### src/rtl/uart_rx_fifo_pkg.sv
// Shared UART definitions.
// Byte width used across the receive path.
package uart_rx_fifo_pkg;

  localparam int UART_DATA_W = 8;

  typedef logic [UART_DATA_W-1:0] uart_byte_t;

endpackage

### src/rtl/byte_fifo_mem.sv
// Byte storage array for the receive FIFO.
// One write port, one asynchronous read port; contents are not reset.
module byte_fifo_mem
  import uart_rx_fifo_pkg::*;
#(
  parameter int DEPTH  = 8,
  parameter int ADDR_W = $clog2(DEPTH)
) (
  input  logic              clk,
  input  logic              we,
  input  logic [ADDR_W-1:0] waddr,
  input  uart_byte_t        wdata,
  input  logic [ADDR_W-1:0] raddr,
  output uart_byte_t        rdata
);

  uart_byte_t mem [DEPTH];

  // Store the incoming byte when the FIFO accepts a push.
  always_ff @(posedge clk) begin
    if (we) begin
      mem[waddr] <= wdata;
    end
  end

  assign rdata = mem[raddr];

endmodule

### src/rtl/uart_rx_fifo.sv
// Receive-side byte FIFO behind the UART receiver.
// Edge-detects the stop-bit level, buffers bytes, streams them out.
module uart_rx_fifo
  import uart_rx_fifo_pkg::*;
#(
  parameter  int DEPTH  = 8,
  localparam int ADDR_W = $clog2(DEPTH)
) (
  input  logic                   clk,
  input  logic                   rst,
  input  logic [UART_DATA_W-1:0] rx_data,
  input  logic                   rx_ready,
  output logic [UART_DATA_W-1:0] m_data,
  output logic                   m_valid,
  input  logic                   m_ready,
  output logic [ADDR_W:0]        count,
  output logic                   full,
  output logic                   overflow,
  input  logic                   overflow_clr
);

  localparam logic [ADDR_W:0] FULL_CNT = (ADDR_W+1)'(DEPTH);

  logic              rx_ready_q;
  logic [ADDR_W-1:0] wr_ptr;
  logic [ADDR_W-1:0] rd_ptr;
  logic [ADDR_W:0]   cnt;
  logic              push_req;
  logic              pop;
  logic              push;
  logic              drop;

  assign m_valid  = (cnt != '0);
  assign full     = (cnt == FULL_CNT);
  assign count    = cnt;
  assign push_req = rx_ready & ~rx_ready_q;
  assign pop      = m_valid & m_ready;
  assign push     = push_req & (~full | pop);
  assign drop     = push_req & full & ~pop;

  // Track the stop-bit level; reset high so a level held across reset is ignored.
  always_ff @(posedge clk) begin
    if (rst) begin
      rx_ready_q <= 1'b1;
    end else begin
      rx_ready_q <= rx_ready;
    end
  end

  // Advance pointers and occupancy on accepted pushes and pops.
  always_ff @(posedge clk) begin
    if (rst) begin
      wr_ptr <= '0;
      rd_ptr <= '0;
      cnt    <= '0;
    end else begin
      if (push) begin
        wr_ptr <= wr_ptr + 1'b1;
      end
      if (pop) begin
        rd_ptr <= rd_ptr + 1'b1;
      end
      unique case ({push, pop})
        2'b10:   cnt <= cnt + 1'b1;
        2'b01:   cnt <= cnt - 1'b1;
        default: cnt <= cnt;
      endcase
    end
  end

  // Sticky drop flag; a drop in the same cycle as a clear keeps it set.
  always_ff @(posedge clk) begin
    if (rst) begin
      overflow <= 1'b0;
    end else if (drop) begin
      overflow <= 1'b1;
    end else if (overflow_clr) begin
      overflow <= 1'b0;
    end
  end

  byte_fifo_mem #(
    .DEPTH  (DEPTH),
    .ADDR_W (ADDR_W)
  ) u_mem (
    .clk   (clk),
    .we    (push),
    .waddr (wr_ptr),
    .wdata (rx_data),
    .raddr (rd_ptr),
    .rdata (m_data)
  );

endmodule

### config.mk
export PLATFORM = ihp-sg13g2
export DESIGN_NAME = uart_rx_fifo
export DESIGN_NICKNAME = d
export VERILOG_FILES = /design/src/rtl/uart_rx_fifo_pkg.sv /design/src/rtl/byte_fifo_mem.sv /design/src/rtl/uart_rx_fifo.sv
export SDC_FILE = /design/constraint.sdc
export NUM_CORES = 1
export LEC_CHECK = 0
export BUFFER_PORTS_ARGS = -buffer_cell sg13g2_buf_2
export CORE_MARGIN = 20
export CORE_UTILIZATION = 30
export DETAILED_ROUTE_END_ITERATION = 10
export GPL_TIMING_DRIVEN = 0
export PLACE_DENSITY_LB_ADDON = 0.3
export SYNTH_ARGS = -nofsm -noshare
export SYNTH_HDL_FRONTEND = slang
export SYNTH_SLANG_ARGS = --single-unit
export TNS_END_PERCENT = 30
### constraint.sdc
create_clock -name clk -period 2.3 [get_ports clk]
set_input_delay 0.23 -clock clk [delete_from_list [all_inputs] [get_ports clk]]
set_output_delay 0.23 -clock clk [all_outputs]
set_load 0.005 [all_outputs]
==> results of run 1 <==
stage by stage:
stage	setup WS [ps]	hold WS [ps]	utilization
final	302	133	0.389
after global routing	186	116	0.389
after CTS	256	116	0.389
after detailed placement	575	310	0.353
after global placement	846	308	0.351
after floorplan	1190	299	-
worst paths after layout:
kind / slack, ps / end / cells past startpoint / startpoint
worst min register to register: 310 / u_mem.mem[2][5] / 1 / u_mem.mem[2][5]
worst max-delay path: 300 / m_data[6] / 6 / register
worst min-delay path: 130 / rx_ready_q / 2 / rx_ready
worst max register to register: 880 / u_mem.mem[3][1] / 5 / count[0]
sequential cells by signal (all words and copies together), names as in the netlist, named ones only:
| register | cells |
|---|---|
| wr_ptr | 3 |
| rd_ptr | 3 |
| count | 4 |
| u_mem.mem | 64 |
| rx_ready_q | 1 |
| overflow | 1 |
area by class of cell:
cell class              instances  area share
plain buffers                  15      0.0246
clock buffers                  17      0.0899
clock inverters                 1    0.000653
inverters                       3     0.00196
multi-input cells             158       0.316
flip-flops and latches         79       0.465
tie cells                      79      0.0688
repair buffers                 32      0.0335
cells by family (layout without fill, tap and decap cells):
logic type	count (synthesis)	after routing	share of synthesized area
xor gates and xnor gates	4	4	0.00863
AOI/OAI and AO/OA	11	11	0.0178
DFF	79	79	0.575
and+or+nand+nor	52	52	0.0720
muxes	91	91	0.293
buffers and inverters	18	68	0.0329
other	1	79	0.00108
layer usage:
layer   vias to the layer above  track usage
Metal1                     1204            -
Metal2                      981        0.102
Metal5                        -            0
Metal4                        0            0
Metal3                       10       0.0752
cells in the mapped netlist, drive strengths merged, types with 4 or more instances:
| library cell | number |
|---|---|
| dfrbpq | 79 |
| mux2 | 75 |
| mux4 | 16 |
| buf | 15 |
| nor2 | 13 |
| nand3 | 11 |
| nor2b | 8 |
| a21oi | 4 |
| nand2 | 4 |
| nand4 | 4 |
power breakdown:
group / internal [mW] / switching (mW)
Combinational: 0.161 / 0.126
Sequential: 1.96 / 0.0281
Clock: 1.04 / 0.437
Total: 3.16 / 0.591
==> flow_metrics.tcl, run 1 <==
set metrics [dict create \
    status "complete, but fails checks" \
    violations "max-fanout violations" \
    leakage_nw 877 \
    finalSetupViolCount 0 \
    clkTransAtPathRegs_ps 30 \
    peakVddDrop_uv 3550 \
    rows 38 \
    routed_wl_um 10900 \
    yosys_warnings 1 \
    arrival_ps 1770 \
    dpl.cell_count 366 \
    synth_cells 256 \
    worst_slew_pin_slew_ps 536 \
    h-tree-depth 4 \
    hold_buffers 0 \
    fin_nets 398 \
    cts.sinks 79 \
    period_share 0.869 \
    drv_cap 0 \
    slew_headroom 0.786 \
    antenna_cells 0 \
    multiInputGateArea_um2 2630 \
    final_area_um2 8330 \
    antenna_left 0 \
    cp-end-kind "primary output" \
    crit_path_max_incr_delay_ps 390 \
    dr.pass1.iters 4 \
    hold_path.class "input pin to register" \
    critPathKind "register to primary output" \
    critPathMaxFanout 8 \
    groute.usage.overall 0.0437 \
    vias 2195 \
    final_max_slew_viol_count 0 \
    post-route-min-period_ps 2000 \
    antenna_found_initial 0 \
    highest_layer "Metal4" \
    placed_area_um2 7580 \
    die_h_um 190 \
    p_per_area_nw_per_um2 451 \
    taps 0 \
    cts.path.max_buffers 2 \
    critPathTopFamily "buffers and inverters" \
    dpl.hpwl_um 7640 \
    start_util 0.314 \
    cts_repair_resize_count 0 \
    cts_post_setup_buffers_inserted 0 \
    wl_metal3_um 5080 \
    yosys_most_used_dff "dfrbpq_1" \
    cts_tree "done" \
    ioPinCount 28 \
    avgSynthCellArea_um2 26.3 \
    clkLatencyLatePin_ps 300 \
    rsz0062_at_grt "no" \
    portBuffers 26 \
    regArea_um2 3870 \
    viasPerCell 5.72 \
    skew_ps 11.1 \
    yosys.area.top_type_share 0.575 \
    synth.distinct_cells 30 \
    numCtsBuffers 17 \
    routabilityCongestion 0.487 \
    cp_num_buf_inv 4 \
    wl_metal2_um 5630 \
    area_growth_pct 23.8 \
    yosys-top-cells-area "dfrbpq_1, mux2_1, mux4_1" \
    grt-ovfl-total 0 \
    drc 0 \
    wl_metal4_um 160 \
    drt_iter0_markers 65 \
    synthesis.area_um2 6730 \
    grt_pass1_wl_um 16900 \
    crit_required_ps 2070 \
    path_cells "buf_2 -> buf_4 -> buf_1 -> mux4_1 -> mux2_1 -> buf_2" \
    cp_common_cell "buf_2" \
    slowest_stage "buf_1" \
    fill_cells 1277 \
    drive_gt1_frac 0.146 \
    finalHoldViolations 0 \
    clock.fmax_mhz 500 \
    ys_seq_area_frac 0.575 \
    layoutNonFillerInstCount 384 \
    ys_seq_elements 79 \
    die-area_um2 36000 \
    power_mw 3.76 \
    wire_per_inst_um 28.3 \
    fanout_violations 1 \
    grt_pass1_vias 2426 \
    fin_setup_tns_ps 0 \
    cts-root-buf "buf_8" \
    core_um2 21400 \
    worst_setup_path_start_kind "register" \
    grt_max_degree 17 \
    synth.largest_area_cell "dfrbpq_1" \
    mostFrequentLayoutCells "dfrbpq_1, tiehi, mux2_1" \
    die_w_um 190 \
]
Note: power is estimated with default switching activity, not from simulation.
==> inputs of run 2 (changes only) <==
CORE_MARGIN = 25   (was 20)
==> flow_metrics.tcl, run 2 (synthesis results as in run 1) <==
set metrics [dict create \
    violations "max-fanout violations" \
    cts_post_setup_buffers_inserted 0 \
    clkLatencyLatePin_ps 300 \
    grt_max_degree 17 \
    fanout_violations 1 \
    mostFrequentLayoutCells "dfrbpq_1, tiehi, mux2_1" \
    regArea_um2 3870 \
    multiInputGateArea_um2 2630 \
    grt_pass1_wl_um 17200 \
    peakVddDrop_uv 4620 \
    dpl.hpwl_um 7700 \
    vias 2187 \
    clock.fmax_mhz 505 \
    rows 39 \
    core_um2 22000 \
    hold_buffers 0 \
    die-area_um2 39900 \
    grt_pass1_vias 2455 \
    h-tree-depth 4 \
    die_h_um 200 \
    placed_area_um2 7580 \
    critPathMaxFanout 8 \
    r2r-start "count[0]" \
    arrival_ps 1750 \
    antenna_left 0 \
    crit_required_ps 2070 \
    cts.sinks 79 \
    cts_repair_resize_count 0 \
    final_area_um2 8330 \
    antenna_cells 0 \
    drt_iter0_markers 111 \
    status "complete, but fails checks" \
    cts.path.max_buffers 2 \
    routabilityCongestion 0.484 \
    finalHoldViolations 0 \
    grt-ovfl-total 0 \
    fill_cells 1324 \
    start_util 0.306 \
    finalSetupViolCount 0 \
    period_share 0.861 \
    cp-end-kind "primary output" \
    drive_gt1_frac 0.146 \
    ioPinCount 28 \
    setup_ws_ps 320 \
    post-route-min-period_ps 1980 \
    ff2ff_path_depth 5 \
    reg2reg_slack_ps 920 \
    hold_end "rx_ready_q" \
    viasPerCell 5.70 \
    routed_wl_um 11000 \
    reg2reg_to "u_mem.mem[3][4]" \
    cts_tree "done" \
    wire_per_inst_um 28.7 \
    finish.utilization 0.379 \
    slew_headroom 0.802 \
    critPathKind "register to primary output" \
    drc 0 \
    worst_slew_pin_slew_ps 497 \
    skew_ps 5.01 \
    clkTransAtPathRegs_ps 30 \
    hold_path_depth 2 \
    p_per_area_nw_per_um2 451 \
    taps 0 \
    die_w_um 200 \
    final_max_slew_viol_count 0 \
    drv_cap 0 \
    dr.pass1.iters 4 \
    place_ws_ps 587 \
    numCtsBuffers 17 \
    antenna_found_initial 0 \
    portBuffers 26 \
    rsz0062_at_grt "no" \
    hold_start "rx_ready" \
    worst_setup_path_start_kind "register" \
    leakage_nw 910 \
    hold_path.class "input pin to register" \
    largest_reg_flops 64 \
    cts-root-buf "buf_8" \
    area_growth_pct 23.8 \
    fin_nets 398 \
    dpl.cell_count 366 \
    layoutNonFillerInstCount 384 \
    groute.usage.overall 0.0402 \
    largest_register "u_mem.mem" \
    fin_setup_tns_ps 0 \
]
-- run 2: cell counts in the layout (fill, tap and decap cells not counted) --
No cell type changed its count.
-- run 2: routing by layer --
layer	vias up	wire (um)	GRT usage
Metal1	1201	-	-
Metal2	972	5720	0.0939
Metal3	14	5220	0.0692
Metal4	0	66	0
Metal5	-	0	0
-- run 2: worst max path at each step --
stage | start | endpoint | slack [ps]
after global placement | register | m_data[2] | 850
after global routing | register | m_data[5] | 180
after floorplan | register | m_data[0] | 1190
after detailed placement | register | m_data[2] | 590
after CTS | register | m_data[3] | 270
final | register | m_data[6] | 320
-- run 2: worst max-delay path, cell delays in order (launching register included) --
cell and delay (ps):
dfrbpq_1 170, buf_2 180, buf_4 170, buf_1 380, mux4_1 350, mux2_1 120
buf_2 80
-- run 2: power by group --
part / internal (mW) / total (mW) / switching (mW)
logic: 0.161 / 0.285 / 0.124
clock network: 1.04 / 1.48 / 0.439
registers: 1.96 / 1.99 / 0.0280
total: 3.16 / 3.76 / 0.592
-- run 2: through the flow --
stage,power [mW],hold slack (ps)
final,3.76,131
after global routing,3.88,116
after CTS,3.79,122
after detailed placement,2.30,311
after global placement,2.29,309
after floorplan,2.19,299
-- run 2: cell type report --
type | instances | area share
multi-input combinational | 158 | 0.316
clock buffer | 17 | 0.0899
sequential | 79 | 0.465
timing repair buffer | 32 | 0.0335
tie | 79 | 0.0688
inverter | 3 | 0.00196
clock inverter | 1 | 0.000653
buffer | 15 | 0.0246
==> inputs of run 3 (changes only) <==
CORE_MARGIN = 24   (was 25)
GPL_TIMING_DRIVEN = 1   (was 0)
SKIP_LAST_GASP = 1   (was unset)
==> flow_metrics.tcl, run 3 (synthesis results as in run 1) <==
set metrics [dict create \
    r2r-start "count[1]" \
    skew_ps 6.86 \
    reg2reg_to "u_mem.mem[0][4]" \
    period_share 0.724 \
    worst_slew_pin_slew_ps 716 \
    cts_tree "done" \
    routabilityCongestion 0.481 \
    fin_setup_tns_ps 0 \
    fanout_violations 1 \
    post-route-min-period_ps 1670 \
    cts_repair_resize_count 0 \
    status "complete, but fails checks" \
    finalHoldViolations 0 \
    rows 38 \
    critPathMaxFanout 8 \
    cts.path.max_buffers 2 \
    core_um2 21500 \
    ff2ff_path_depth 4 \
    grt_max_degree 17 \
    dpl.hpwl_um 7450 \
    ioPinCount 28 \
    die-area_um2 39100 \
    die_w_um 198 \
    clkLatencyLatePin_ps 290 \
    setup_ws_ps 635 \
    die_h_um 198 \
    wl_metal4_um 86 \
    mostFrequentLayoutCells "dfrbpq_1, tiehi, mux2_1" \
    highest_layer "Metal4" \
    grt_pass1_vias 2392 \
    slew_headroom 0.714 \
    wire_per_inst_um 28.4 \
    wl_metal2_um 5390 \
    cts_post_setup_buffers_inserted 0 \
    critical_path.endpoint "m_data[3]" \
    finalSetupViolCount 0 \
    critPathKind "register to primary output" \
    hold_buffers 0 \
    reg2reg_slack_ps 680 \
    start_util 0.313 \
    portBuffers 27 \
    worst_setup_path_start_kind "register" \
    taps 0 \
    fill_cells 1271 \
    grt_pass1_wl_um 16500 \
    final_max_slew_viol_count 0 \
    cp-end-kind "primary output" \
    area_growth_pct 21.2 \
    drv_cap 0 \
    drc 0 \
    rsz0062_at_grt "no" \
    cts-root-buf "buf_8" \
    antenna_found_initial 0 \
    drive_gt1_frac 0.129 \
    peakVddDrop_uv 2590 \
    hold_path.class "input pin to register" \
    final_area_um2 8160 \
    largest_register "u_mem.mem" \
    p_per_area_nw_per_um2 459 \
    vias 2174 \
    power_mw 3.74 \
    viasPerCell 5.83 \
    place_ws_ps 626 \
    wl_metal3_um 5120 \
    leakage_nw 891 \
    crit_required_ps 2070 \
    arrival_ps 1440 \
    fin_nets 387 \
    antenna_cells 0 \
    violations "max-fanout violations" \
    h-tree-depth 4 \
    routed_wl_um 10600 \
    numCtsBuffers 17 \
    antenna_left 0 \
    placed_area_um2 7400 \
    largest_reg_flops 64 \
    groute.usage.overall 0.0386 \
    drt_iter0_markers 95 \
    cts.sinks 79 \
    clock.fmax_mhz 601 \
    timing.hold.ws_ps 90.2 \
    dr.pass1.iters 4 \
    clkTransAtPathRegs_ps 30 \
    grt-ovfl-total 0 \
]
[run 3: how the worst min path moves through the flow]
stage | start | to | slack [ps] | cells after the start
final | rst | overflow | 90 | 2
after detailed placement | u_mem.mem[6][7] | u_mem.mem[6][7] | 310 | 1
after floorplan | u_mem.mem[3][0] | u_mem.mem[3][0] | 300 | 1
after global routing | rst | count[2] | 80 | 2
after global placement | u_mem.mem[2][5] | u_mem.mem[2][5] | 310 | 1
after CTS | rst | overflow | 80 | 2
[run 3: power by group]
group	internal [mW]	switching, mW	total [mW]
combinational	0.156	0.115	0.271
clock	1.04	0.436	1.48
sequential	1.96	0.0325	2.00
[run 3: metal layers]
layer / global-route usage / vias up
Metal4: 0 / 0
Metal2: 0.0901 / 986
Metal1: - / 1176
Metal5: 0 / -
Metal3: 0.0668 / 12
[run 3: final cells by class]
class	count	area [um^2]	area share
clock buffers	17	749	0.0919
multi-input cells	158	2630	0.323
inverters	3	16.3	0.00200
tie cells	79	573	0.0703
repair buffers	36	310	0.0380
flip-flops and latches	79	3870	0.474
clock inverters	1	5.44	0.000667
[run 3: metrics by stage]
stage / utilization / std cells
2_1_floorplan: - / 334
3_3_place_gp: 0.344 / 355
4_1_cts: 0.379 / 373
3_5_place_dp: 0.344 / 355
6_report: 0.379 / 373
5_1_grt: 0.379 / 373
[run 3: critical path, stage by stage (launching register included)]
cell	delay (ps)
dfrbpq_1	230
buf_1	370
mux4_1	340
mux2_1	120
buf_2	80
